File: src/rtl/stream_mux_nx1.sv
// -----------------------------------------------------------------------------
// stream_mux_nx1
// N-to-1 valid/ready stream multiplexer with a single registered output slot.
//
// Build option:
//   MUX_RR_EN  - when defined, adds the rr_mode port, the round-robin pointer
//                register and the round-robin arbiter. When undefined, the
//                block is a fixed-select mux driven by sel only.
//
// Ports:
//   clk        - clock, all state updates on the rising edge
//   rst_n      - asynchronous active-low reset
//   in_data    - NUM_CH packed channels, channel i at [i*DATA_WIDTH +: DATA_WIDTH]
//   in_valid   - per-channel valid
//   in_ready   - per-channel ready (only the granted channel, only when slot free)
//   sel        - fixed-mode channel select (>= NUM_CH grants nothing)
//   rr_mode    - 1 = round-robin, 0 = fixed select (MUX_RR_EN only)
//   out_data   - registered output data
//   out_valid  - output valid
//   out_ready  - downstream ready
//   out_ch     - source channel index of out_data
// -----------------------------------------------------------------------------
module stream_mux_nx1 #(
    parameter int unsigned DATA_WIDTH = 8,
    parameter int unsigned NUM_CH     = 4,
    parameter int unsigned SEL_WIDTH  = 2
) (
    input  logic                         clk,
    input  logic                         rst_n,
    input  logic [NUM_CH*DATA_WIDTH-1:0] in_data,
    input  logic [NUM_CH-1:0]            in_valid,
    output logic [NUM_CH-1:0]            in_ready,
    input  logic [SEL_WIDTH-1:0]         sel,
`ifdef MUX_RR_EN
    input  logic                         rr_mode,
`endif
    output logic [DATA_WIDTH-1:0]        out_data,
    output logic                         out_valid,
    input  logic                         out_ready,
    output logic [SEL_WIDTH-1:0]         out_ch
);

    localparam int unsigned PTR_W = $clog2(NUM_CH);

    logic                  out_valid_q, out_valid_d;
    logic [DATA_WIDTH-1:0] out_data_q,  out_data_d;
    logic [SEL_WIDTH-1:0]  out_ch_q,    out_ch_d;

    logic                  slot_free_c;
    logic                  gnt_valid_c;
    logic [SEL_WIDTH-1:0]  gnt_idx_c;
    logic                  accept_c;
    logic [DATA_WIDTH-1:0] gnt_data_c;

    // The slot can take a new beat when empty or when its beat leaves this cycle.
    assign slot_free_c = !out_valid_q || out_ready;

`ifdef MUX_RR_EN
    logic [PTR_W-1:0]     ptr_q, ptr_d;
    logic                 rr_hi_found_c, rr_lo_found_c;
    logic [SEL_WIDTH-1:0] rr_hi_idx_c,   rr_lo_idx_c;

    // Round-robin search: lowest valid channel at or above ptr wins; if none,
    // wrap to the lowest valid channel overall. Scanning downward lets the
    // last hit be the lowest index.
    always_comb begin : rr_search
        rr_hi_found_c = 1'b0;
        rr_lo_found_c = 1'b0;
        rr_hi_idx_c   = '0;
        rr_lo_idx_c   = '0;
        for (int i = int'(NUM_CH) - 1; i >= 0; i--) begin
            if (in_valid[i]) begin
                rr_lo_found_c = 1'b1;
                rr_lo_idx_c   = SEL_WIDTH'(i);
                if (32'(i) >= 32'(ptr_q)) begin
                    rr_hi_found_c = 1'b1;
                    rr_hi_idx_c   = SEL_WIDTH'(i);
                end
            end
        end
    end
`endif

    // Grant decision for the current cycle.
    always_comb begin : grant
        gnt_valid_c = 1'b0;
        gnt_idx_c   = sel;
`ifdef MUX_RR_EN
        if (rr_mode) begin
            gnt_valid_c = rr_hi_found_c || rr_lo_found_c;
            gnt_idx_c   = rr_hi_found_c ? rr_hi_idx_c : rr_lo_idx_c;
        end else
`endif
        begin
            gnt_valid_c = (32'(sel) < NUM_CH);
            gnt_idx_c   = sel;
        end
    end

    // One-hot ready to the granted channel; forced low while in reset.
    always_comb begin : ready_gen
        in_ready = '0;
        if (rst_n && gnt_valid_c && slot_free_c) begin
            for (int unsigned i = 0; i < NUM_CH; i++) begin
                in_ready[i] = (gnt_idx_c == SEL_WIDTH'(i));
            end
        end
    end

    assign accept_c = |(in_ready & in_valid);

    // Data select for the granted channel.
    always_comb begin : data_mux
        gnt_data_c = '0;
        for (int unsigned i = 0; i < NUM_CH; i++) begin
            if (gnt_idx_c == SEL_WIDTH'(i)) begin
                gnt_data_c = in_data[i*DATA_WIDTH +: DATA_WIDTH];
            end
        end
    end

    // Output slot next state: load on accept, drain on output transfer, else hold.
    always_comb begin : slot_next
        out_valid_d = out_valid_q;
        out_data_d  = out_data_q;
        out_ch_d    = out_ch_q;
        if (accept_c) begin
            out_valid_d = 1'b1;
            out_data_d  = gnt_data_c;
            out_ch_d    = gnt_idx_c;
        end else if (out_ready) begin
            out_valid_d = 1'b0;
        end
    end

    always_ff @(posedge clk or negedge rst_n) begin : slot_reg
        if (!rst_n) begin
            out_valid_q <= 1'b0;
            out_data_q  <= '0;
            out_ch_q    <= '0;
        end else begin
            out_valid_q <= out_valid_d;
            out_data_q  <= out_data_d;
            out_ch_q    <= out_ch_d;
        end
    end

`ifdef MUX_RR_EN
    // Pointer moves just past the channel whose beat was accepted.
    always_comb begin : ptr_next
        ptr_d = ptr_q;
        if (accept_c) begin
            if (32'(gnt_idx_c) == NUM_CH - 1) begin
                ptr_d = '0;
            end else begin
                ptr_d = PTR_W'(gnt_idx_c) + PTR_W'(1);
            end
        end
    end

    always_ff @(posedge clk or negedge rst_n) begin : ptr_reg
        if (!rst_n) begin
            ptr_q <= '0;
        end else begin
            ptr_q <= ptr_d;
        end
    end
`endif

    assign out_valid = out_valid_q;
    assign out_data  = out_data_q;
    assign out_ch    = out_ch_q;

endmodule

File: config.mk
export PLATFORM = ihp-sg13g2
export DESIGN_NAME = stream_mux_nx1
export DESIGN_NICKNAME = d
export VERILOG_FILES = /design/src/rtl/stream_mux_nx1.sv
export SDC_FILE = /design/constraint.sdc
export NUM_CORES = 1
export LEC_CHECK = 0
export BUFFER_PORTS_ARGS = -buffer_cell sg13g2_buf_2
export CAP_MARGIN = 30
export CORE_AREA = 35 35 98 101
export CTS_CLUSTER_DIAMETER = 100
export DETAILED_ROUTE_END_ITERATION = 10
export DIE_AREA = 0 0 133 136
export GPL_TIMING_DRIVEN = 0
export SKIP_CTS_REPAIR_TIMING = 1
export SLEW_MARGIN = 25
export SYNTH_ARGS = -nofsm -noshare
export SYNTH_HDL_FRONTEND = slang
export SYNTH_SLANG_ARGS = --single-unit
File: constraint.sdc
create_clock -name clk -period 1.1 [get_ports clk]
set_clock_uncertainty 0.15 [all_clocks]
set_input_delay 0.055 -clock clk [delete_from_list [all_inputs] [get_ports clk]]
set_output_delay 0.055 -clock clk [all_outputs]
set_load 0.02 [all_outputs]
File: ihp-sg13g2_excerpts/config.mk
# From ihp-sg13g2/config.mk (excerpt)
# A value set with ?= is a default, which the design's own settings replace.
export DONT_USE_CELLS += \
sg13g2_lgcp_1 \
sg13g2_sighold \
sg13g2_slgcp_1 \
sg13g2_dfrbp_2
export IO_PLACER_V ?= Metal2
export IO_PLACER_H ?= Metal3
export MIN_ROUTING_LAYER    ?= Metal2
export MAX_ROUTING_LAYER    ?= Metal5
File: ihp-sg13g2_excerpts/tech.lef
# From ihp-sg13g2/lef/sg13g2_tech.lef (excerpt)
LAYER Metal1
  TYPE ROUTING ;
  DIRECTION HORIZONTAL ;
  PITCH 0.42 ;
  WIDTH 0.16 ;
END Metal1
LAYER Metal2
  TYPE ROUTING ;
  DIRECTION VERTICAL ;
  PITCH 0.48 ;
  WIDTH 0.20 ;
END Metal2
LAYER Metal3
  TYPE ROUTING ;
  DIRECTION HORIZONTAL ;
  PITCH 0.42 ;
  WIDTH 0.20 ;
END Metal3
LAYER Metal4
  TYPE ROUTING ;
  DIRECTION VERTICAL ;
  PITCH 0.48 ;
  WIDTH 0.20 ;
END Metal4
LAYER Metal5
  TYPE ROUTING ;
  DIRECTION HORIZONTAL ;
  PITCH 0.42 ;
  WIDTH 0.20 ;
END Metal5
# From ihp-sg13g2/lef/sg13g2_stdcell.lef (excerpt)
SITE CoreSite
  CLASS CORE ;
  SIZE 0.48 BY 3.78 ;
END CoreSite
File: ihp-sg13g2_excerpts/setRC.tcl
# From ihp-sg13g2/setRC.tcl (excerpt)
# Resistance in kohm and capacitance in pF, per um of wire. Final timing uses extracted values instead.
set_layer_rc -layer Metal2 -resistance 2.53519E-03 -capacitance 1.69121E-04
set_layer_rc -layer Metal3 -resistance 1.54329E-03 -capacitance 1.82832E-04
set_layer_rc -layer Metal4 -resistance 6.31424E-04 -capacitance 1.66454E-04
set_layer_rc -layer Metal5 -resistance 6.84051E-04 -capacitance 8.57431E-05
set_wire_rc -signal -resistance 2.07259E-03 -capacitance 1.73072E-04
set_wire_rc -clock -resistance 2.48603E-03 -capacitance 1.44812E-04
File: ihp-sg13g2_excerpts/cells.lib
/* Excerpt of the cell library that the flow read, with its values unchanged. It holds, for a
   selection of cell families, the type with the most total area after synthesis of the first run.
   It also covers part of the worst setup path after synthesis of the first run. Some of that path's
   arcs have their delay table, in full. Further tables are examples, with their first few index
   points only. Other cells, attributes and tables are omitted. */
/* ihp-sg13g2/lib/sg13g2_stdcell_typ_1p20V_25C.lib */
library (sg13g2_stdcell_typ_1p20V_25C) {
  delay_model : table_lookup;
  capacitive_load_unit (1,pf);
  leakage_power_unit : "1pW";
  time_unit : "1ns";
  voltage_unit : "1V";
  input_threshold_pct_fall : 50;
  input_threshold_pct_rise : 50;
  nom_temperature : 25;
  nom_voltage : 1.2;
  output_threshold_pct_fall : 50;
  output_threshold_pct_rise : 50;
  slew_lower_threshold_pct_fall : 20;
  slew_lower_threshold_pct_rise : 20;
  slew_upper_threshold_pct_fall : 80;
  slew_upper_threshold_pct_rise : 80;
  operating_conditions (sg13g2_stdcell_typ_1p20V_25C) {
    process : 1;
    temperature : 25;
    voltage : 1.2;
  }
  lu_table_template (TIMING_DELAY_7x7ds1) {
    variable_1 : input_net_transition;
    variable_2 : total_output_net_capacitance;
  }
  power_lut_template (passive_POWER_7x1ds1) {
    variable_1 : input_transition_time;
  }
  cell (sg13g2_buf_4) {
    area : 14.5152;
    pin (X) {
      direction : "output";
      function : "A";
      timing () {
        related_pin : "A";
        timing_sense : positive_unate;
        timing_type : combinational;
        cell_rise (TIMING_DELAY_7x7ds1) {
          index_1 ("0.0186, 0.0966, 0.174, 0.3294, 0.6408, 1.263, 2.5074");
          index_2 ("0.001, 0.0936, 0.156, 0.2592, 0.432, 0.72, 1.2");
          values ( \
            "0.0708627, 0.146472, 0.190494, 0.262318, 0.382614, 0.582578, 0.915767", \
            "0.112562, 0.189354, 0.233147, 0.305124, 0.425221, 0.625319, 0.958699", \
            "0.142069, 0.221334, 0.264958, 0.336668, 0.456993, 0.657009, 0.989728", \
            "0.186016, 0.270647, 0.313167, 0.384914, 0.504516, 0.704125, 1.03711", \
            "0.250398, 0.343617, 0.387176, 0.458528, 0.576566, 0.774763, 1.10751", \
            "0.343592, 0.452729, 0.497676, 0.567669, 0.685707, 0.882699, 1.21466", \
            "0.476174, 0.609273, 0.659483, 0.731131, 0.84833, 1.04444, 1.3752" \
          );
        }
      }
    }
    pin (A) {
      direction : "input";
      capacitance : 0.00370215;
    }
  }
  cell (sg13g2_dfrbpq_1) {
    area : 48.9888;
    cell_leakage_power : 510.516;
    pin (Q) {
      direction : "output";
      function : "IQ";
      timing () {
        related_pin : "CLK";
        timing_sense : non_unate;
        timing_type : rising_edge;
        cell_rise (TIMING_DELAY_7x7ds1) {
          index_1 ("0.0186, 0.0966, 0.174, 0.3294, 0.6408, 1.263, 2.5074");
          index_2 ("0.001, 0.0234, 0.039, 0.0648, 0.108, 0.18, 0.3");
          values ( \
            "0.156312, 0.221556, 0.264872, 0.336742, 0.456284, 0.655461, 0.98727", \
            "0.193883, 0.259702, 0.303134, 0.374646, 0.494267, 0.693571, 1.02603", \
            "0.219552, 0.28525, 0.328671, 0.400172, 0.519756, 0.718981, 1.05283", \
            "0.258003, 0.323679, 0.367198, 0.438686, 0.558207, 0.75734, 1.0894", \
            "0.313349, 0.378983, 0.422406, 0.494019, 0.613563, 0.812697, 1.14462", \
            "0.389671, 0.455303, 0.498808, 0.570266, 0.689911, 0.889149, 1.22102", \
            "0.492522, 0.55849, 0.601935, 0.673454, 0.793027, 0.992345, 1.32417" \
          );
        }
      }
    }
    pin (CLK) {
      direction : "input";
      capacitance : 0.00276968;
      internal_power () {
        rise_power (passive_POWER_7x1ds1) {
          index_1 ("0.0186, 0.0966");
          values ( \
            "0.0110468, 0.0106605" \
          );
        }
      }
    }
    pin (D) {
      direction : "input";
      capacitance : 0.00141962;
    }
    pin (RESET_B) {
      direction : "input";
      capacitance : 0.00508666;
    }
    ff (IQ,IQN) {
      clear : "RESET_B'";
      clocked_on : "CLK";
      next_state : "D";
    }
  }
  cell (sg13g2_mux4_1) {
    area : 38.1024;
    cell_leakage_power : 464.975;
    pin (X) {
      direction : "output";
      function : "(A0*(!S0*!S1))+(A1*(S0*!S1))+(A2*(!S0*S1))+(A3*(S0*S1))";
    }
    pin (A0) {
      direction : "input";
      capacitance : 0.0027824;
    }
    pin (A1) {
      direction : "input";
      capacitance : 0.00275974;
    }
    pin (A2) {
      direction : "input";
      capacitance : 0.00278105;
    }
    pin (A3) {
      direction : "input";
      capacitance : 0.00284281;
    }
    pin (S0) {
      direction : "input";
      capacitance : 0.00824878;
    }
    pin (S1) {
      direction : "input";
      capacitance : 0.00501805;
    }
  }
  cell (sg13g2_nand3_1) {
    area : 9.072;
    pin (Y) {
      direction : "output";
      function : "!(A*B*C)";
      timing () {
        related_pin : "B";
        timing_sense : negative_unate;
        timing_type : combinational;
        cell_rise (TIMING_DELAY_7x7ds1) {
          index_1 ("0.0186, 0.0966, 0.174, 0.3294, 0.6408, 1.263, 2.5074");
          index_2 ("0.001, 0.0234, 0.039, 0.0648, 0.108, 0.18, 0.3");
          values ( \
            "0.0295372, 0.0930953, 0.136422, 0.208544, 0.327595, 0.527243, 0.85908", \
            "0.057047, 0.136423, 0.18092, 0.252667, 0.372284, 0.571684, 0.903882", \
            "0.0721303, 0.171405, 0.220565, 0.294749, 0.414805, 0.614123, 0.946171", \
            "0.0919035, 0.226326, 0.287454, 0.373062, 0.500542, 0.702267, 1.03455", \
            "0.116275, 0.306293, 0.388494, 0.499949, 0.652717, 0.873069, 1.21365", \
            "0.142293, 0.409546, 0.527117, 0.676919, 0.880621, 1.15463, 1.53984", \
            "0.164137, 0.535143, 0.703779, 0.922972, 1.20536, 1.57533, 2.06682" \
          );
        }
      }
    }
    pin (A) {
      direction : "input";
      capacitance : 0.00287977;
    }
    pin (B) {
      direction : "input";
      capacitance : 0.00300949;
    }
    pin (C) {
      direction : "input";
      capacitance : 0.00297917;
    }
  }
  cell (sg13g2_nor3_1) {
    area : 9.072;
    cell_leakage_power : 95.0841;
    pin (Y) {
      direction : "output";
      function : "!(A+B+C)";
    }
    pin (A) {
      direction : "input";
      capacitance : 0.00301098;
    }
    pin (B) {
      direction : "input";
      capacitance : 0.00302226;
    }
    pin (C) {
      direction : "input";
      capacitance : 0.00289876;
    }
  }
}
======== The excerpt's cells in the synthesized netlist of the first run ========
cells by type
  cell type                      number  area (um2)
  dfrbpq_1                       11      538.9
  mux4_1                         9       342.9
  nor3_1                         4       36.3
  nand3_1                        2       18.1
  buf_4                          1       14.5
  types not in the excerpt (11)  24      299.4
  all cells                      51      1250.1

======== Worst setup path after synthesis of the first run, arc by arc ========
OpenSTA, ideal clock, no wires.
start of the path
  path kind ............................... register to register
  clock arrival at the launching flip-flop .. 0.0000 ns
arc by arc
  cell type  arc       edges         input slew (ns)  load (pF)  arc delay (ns)
  dfrbpq_1   CLK to Q  rise to rise  0.0000           0.0231     0.2117
  nand2b_1   B to Y    rise to fall  0.1022           0.0115     0.1129
  nand3_1    B to Y    fall to rise  0.0858           0.0090     0.0806
  buf_4      A to X    rise to rise  0.0645           0.0454     0.1320
  mux2_1     S to X    rise to fall  0.0625           0.0014     0.1586
end of the path
  arrival time ............................ 0.6958 ns
  required time ........................... 0.8279 ns
  slack ................................... 0.1320 ns

==> metrics.yaml, run 1 <==
setup_violations: 0
ant_nets: 0
grt_max_degree: 9
cpMaxStageDelayCell: "mux4_1"
cts_root_buffer: "buf_2"
peakVddDrop_uv: 1516
leakagePower_nw: 134.3
path_max_fanout: 8
synth_flop_cell: "dfrbpq_1"
synth_top_cell_area_share_pct: 43.11
switching_share_pct: 23.37
start_kind: "primary input"
synth_most_common_cell: "dfrbpq_1"
period_share_pct: 92.99
clkPwrFrac_pct: 11.5
die_y_um: 136
syn-num-nets: 92
start_util_pct: 32.87
end_kind: "flop"
ys_ff_latch: 11
r2r_slack_ns: 0.08
cp_num_buf_inv: 3
clockBufferDepth: 2
cp_top_family: "buffers and inverters"
synth_area_leaders: "dfrbpq_1 (43%), mux4_1 (27%), mux2_1 (13%)"
grt_pass1_wl_um: 5868
taps: 0
layout-drive-gt1-share_pct: 54.31
setup_tns_ns: 0
overflow: 0
p_sw_uw: 279.5
diodes: 0
grt_use_total_pct: 3.210
cpPeakStageDelay_ns: 0.30
synth_area_um2: 1250
regArea_um2: 538.9
clk_latency_ns: 0.16
nFillCells: 228
clkSinkCount: 11
die_w_um: 133
cts_tree: "built"
clkTransAtPathRegs_ns: 0.06
stdcell_count: 116
syn2layout_area_growth_pct: 48.48
power_frac_comb_pct: 30.7
io-pin-count: 56
path_class: "primary input to flop"
timing.slew.headroom_pct: 88.43
p_seq_share_pct: 57.9
power_density_nw_per_um2: 644.1
vias: 613
intPower_uw: 916.0
place.gp.congestion: 0.5744
htree_levels: 1
yosysUniqueCellTypes: 16
dp_cells: 110
hold_slack_ns: 0.01624
core_area_um2: 3803
die_area_um2: 18090
routed_wl_um: 4507
post-route-drc-count: 0
cp_cell_sequence: "buf_8, buf_2, buf_1, mux4_1, mux2_1"
synthCells: 51
via_per_inst: 5.284
wl_per_cell_um: 38.85
ys_top_cells_by_count: "dfrbpq_1 (11), mux2_1 (9), mux4_1 (9), nor3_1 (4)"
port_buffers: 54
numCtsBuffers: 3
yosysWarningCount: 1
drv_slew: 0
drv_fanout: 0
max_cap_violations: 0
fin_util_pct: 48.81
seq_area_frac_synth_pct: 43.11
cp.arrival_ns: 0.93
synth.largest_area_cell: "dfrbpq_1"
clock.fmax_ghz: 0.9776
dp_hpwl_um: 4134
nNetsFinal: 158
hold_class: "primary input to flop"
worstMarginPinSlew_ns: 0.2902
crit_required_ns: 1.00
final.min_clock_period_ns: 1.023
status: "complete, no violations"
hold_viol: 0
grt_antenna_before_repair: 0
rows: 16
first_global_vias: 700
synth.avg_cell_area_um2: 24.51
initialDrtViolationCount: 15
dr.pass1.iters: 2
multiInputGateArea_um2: 651.4
==> per-layer routing <==
layer / track usage (%) / vias to the layer above / wire [µm]
Metal5: 0 / - / 0
Metal2: 6.770 / 270 / 2222
Metal4: 0 / 0 / 0
Metal3: 6.117 / 0 / 2285
Metal1: - / 343 / -
==> cell usage in the layout, fill, tap and decap left out, drive strengths merged <==
| cell | instances |
|---|---|
| mux4 | 9 |
| dlygate4sd3 | 2 |
| and2 | 1 |
| nor3 | 4 |
| nor2b | 1 |
| nand3 | 2 |
| nand2 | 3 |
| buf | 66 |
| inv | 3 |
| nand2b | 1 |
| mux2 | 9 |
| o21ai | 3 |
| dfrbpq | 11 |
| a21oi | 1 |
==> area by class of cell <==
cell class | instances | area share (%)
multi-input cells | 34 | 35.09
repair buffers | 61 | 30.60
flip-flops and latches | 11 | 29.03
plain buffers | 4 | 2.933
clock buffers | 3 | 1.466
inverters | 2 | 0.5865
clock inverters | 1 | 0.2933
==> worst reg2reg max path: stages (launching register included) <==
cell,delay (ns)
dfrbpq_1,0.21
nand2b_2,0.08
nand3_1,0.08
buf_4,0.12
buf_4,0.12
mux2_1,0.17
==> worst paths after layout <==
path | to | depth (start not counted) | startpoint
max in group asynchronous | out_data[5]$_DFFE_PN0P_ | 2 | rst_n
min in group asynchronous | out_ch[1]$_DFFE_PN0P_ | 2 | rst_n
worst min register to register | out_ch[0]$_DFFE_PN0P_ | 2 | out_ch[0]$_DFFE_PN0P_
worst min-delay path | out_ch[1]$_DFFE_PN0P_ | 4 | in_valid[0]
worst max-delay path | out_data[5]$_DFFE_PN0P_ | 5 | sel[0]
worst max register to register | out_data[5]$_DFFE_PN0P_ | 5 | out_valid$_DFFE_PN0P_
==> cells by family after synthesis <==
group,after synthesis,share of synthesized area (%)
buf+inv,6,5.225
simple gates,12,8.273
mux,18,40.49
compound gates,4,2.903
flops,11,43.11
==> state kept, by name, indices dropped and copies added (netlist names) <==
signal and flops:
out_data 8, out_ch 2, out_valid 1
==> power groups by stage <==
stage | Combinational [mW] | Clock, mW | Sequential (mW)
final | 0.367 | 0.137 | 0.692
after global routing | 0.396 | 0.148 | 0.699
after CTS | 0.369 | 0.139 | 0.693
after detailed placement | 0.367 | 0 | 0.701
after global placement | 0.358 | 0 | 0.698
after floorplan | 0.135 | 0 | 0.755
==> through the flow <==
stage,setup slack [ns],power [mW],area (µm²)
after floorplan,0.1321,0.8894,1250
after global placement,0.1071,1.056,1740
after detailed placement,-0.1211,1.068,1776
after CTS,-0.1046,1.200,1809
after global routing,-0.001654,1.243,1856
final,0.07711,1.196,1856
Power figures use the tool's default switching activity.
==> run 2, diff against run 1 <==
==> constraint.sdc (replaced) <==
create_clock -name clk -period 1.1 [get_ports clk]
set_clock_uncertainty 0.15 [all_clocks]
set_input_delay 0.165 -clock clk [delete_from_list [all_inputs] [get_ports clk]]
set_output_delay 0.165 -clock clk [all_outputs]
set_load 0.02 [all_outputs]
==> run 2 against run 1 <==
Effect of this change:
- critical path depth is 1 higher
- utilization is 0.095 points lower
- setup slack worse by 0.045 ns
- fmax is 4.2% lower
- clock power hardly changed
- sequential power hardly changed
- non-clock buffer count is 2 lower
- design area is 0.20% lower
- register-to-register slack hardly changed
- wire length is 1.5% lower
- global-route usage stayed put
==> metrics.yaml, run 2 (synthesis gave the netlist of run 1 again) <==
clockBufferDepth: 2  # unchanged
drv_fanout: 0  # unchanged
hold_depth: 3  # -1
core_area_um2: 3803  # unchanged
hold_class: "primary input to flop"
p_sw_uw: 279.6  # about the same
grt_max_degree: 9  # unchanged
taps: 0  # unchanged
final_common_cell: "buf_2"
min_to: "out_valid$_DFFE_PN0P_"
initialDrtViolationCount: 14  # -1
grt_pass1_wl_um: 5868  # unchanged
nFillCells: 226  # -0.88%
post-route-drc-count: 0  # unchanged
via_per_inst: 5.254  # -0.57%
power_frac_comb_pct: 30.7  # about the same
path_max_fanout: 8  # unchanged
fin_util_pct: 48.71  # -0.095 points
cts_tree: "built"
peakVddDrop_uv: 1463  # -3.5%
cts_root_buffer: "buf_2"
path_class: "primary input to primary output"
switching_share_pct: 23.39  # about the same
end_kind: "primary output"
max_cap_violations: 0  # unchanged
htree_levels: 1  # unchanged
place.gp.congestion: 0.5744  # unchanged
worstMarginPinSlew_ns: 0.1538  # -0.1364 ns
dp_hpwl_um: 4134  # unchanged
status: "complete, no violations"
nNetsFinal: 156  # -1.3%
syn2layout_area_growth_pct: 48.19
clkTransAtPathRegs_ns: 0.06  # about the same
final_cell_mix: "buf_2 (60), dfrbpq_1 (11), mux4_1 (9), mux2_1 (9), nor3_1 (4)"
p_seq_share_pct: 57.9  # about the same
leakagePower_nw: 135.3  # +0.73%
grt_use_total_pct: 3.210  # unchanged
numCtsBuffers: 3  # unchanged
die_w_um: 133  # unchanged
multiInputGateArea_um2: 655.0  # +0.56%
rsz0062_at_grt: "yes"
crit_required_ns: 0.78  # -0.22 ns
power_density_nw_per_um2: 645.2  # +0.17%
hold_viol: 0  # unchanged
setup_violations: 0  # unchanged
min_from: "out_ready"
clkPwrFrac_pct: 11.5  # about the same
layout-drive-gt1-share_pct: 58.77  # +4.5 points
reg2regPathDepth: 5  # unchanged
clk_latency_ns: 0.16  # about the same
ant_nets: 0  # unchanged
diodes: 0  # unchanged
start_util_pct: 32.87  # unchanged
rows: 16  # unchanged
regArea_um2: 538.9  # unchanged
vias: 599  # -2.3%
dr.pass1.iters: 2  # unchanged
start_kind: "primary input"
routed_wl_um: 4441  # -1.5%
hold_slack_ns: 0.07513  # +0.05889 ns
cp.arrival_ns: 0.75  # -0.18 ns
rr_endpoint: "out_data[5]$_DFFE_PN0P_"
die_area_um2: 18090  # unchanged
clkSinkCount: 11  # unchanged
grt_antenna_before_repair: 0  # unchanged
die_y_um: 136  # unchanged
io-pin-count: 56  # unchanged
period_share_pct: 97.11  # +4.1 points
r2r_slack_ns: 0.08  # about the same
timing.slew.headroom_pct: 93.87  # +5.4 points
drv_slew: 0  # unchanged
r2r_start: "out_valid$_DFFE_PN0P_"
port_buffers: 54  # unchanged
intPower_uw: 915.5  # about the same
wl_per_cell_um: 38.96  # +0.26%
overflow: 0  # unchanged
power_mw: 1.195  # about the same
final.min_clock_period_ns: 1.068  # +0.04533 ns
largest_reg_flops: 8  # unchanged
first_global_vias: 700  # unchanged
clock.fmax_ghz: 0.9361  # -4.2%
## run 2: cell types whose count changed in the layout (fill, tap and decap cells not counted), sizes merged
cell	change
dlygate4sd3	-2
## run 2: layer usage
| layer | wire (µm) | vias to the layer above | share of wire (%) | GRT usage [%] |
|---|---|---|---|---|
| Metal5 | 0 | - | 0 | 0 |
| Metal4 | 0 | 0 | 0 | 0 |
| Metal2 | 2163 | 259 | 49 | 6.770 |
| Metal3 | 2277 | 0 | 51 | 6.117 |
| Metal1 | - | 340 | - | - |
## run 2: final cells by class
cell class	count	area share (%)
Multi-Input combinational cell	34	35.36
Timing Repair Buffer	59	29.87
Sequential cell	11	29.09
Buffer	4	3.330
Clock buffer	3	1.469
Inverter	2	0.5877
Clock inverter	1	0.2938
## run 2: worst max-delay path by stage
| stage | startpoint | endpoint | cells after the start |
|---|---|---|---|
| floorplan | sel[0] | out_data[1]$_DFFE_PN0P_ | 5 |
| CTS | sel[1] | in_ready[2] | 6 |
| finish | sel[1] | in_ready[2] | 6 |
| global route | out_valid$_DFFE_PN0P_ | in_ready[2] | 4 |
| detailed placement | sel[0] | out_data[7]$_DFFE_PN0P_ | 5 |
| global placement | sel[1] | in_ready[3] | 5 |
## run 2: worst max-delay path, cell delays in order
cell and delay [ns]:
buf_2 0.08, buf_4 0.11, buf_8 0.09, inv_1 0.05, nor3_1 0.12, buf_2 0.14
## run 2: through the flow
| step | std cells | setup TNS, ns | worst slack, ns | cell area [µm²] |
|---|---|---|---|---|
| after detailed placement | 110 | -2.488 | -0.2311 | 1776 |
| after CTS | 114 | -1.149 | -0.2179 | 1809 |
| after floorplan | 51 | 0 | 0.04473 | 1250 |
| after global routing | 114 | -0.04807 | -0.02333 | 1853 |
| after global placement | 105 | -0.1494 | -0.07229 | 1740 |
| final | 114 | 0 | 0.03178 | 1853 |
## run 2: power by group through the flow
stage	Sequential (mW)	Combinational, mW	Clock [mW]
finish	0.692	0.367	0.137
global route	0.699	0.395	0.148
CTS	0.693	0.369	0.139
detailed placement	0.701	0.367	0
global placement	0.698	0.358	0
floorplan	0.755	0.135	0
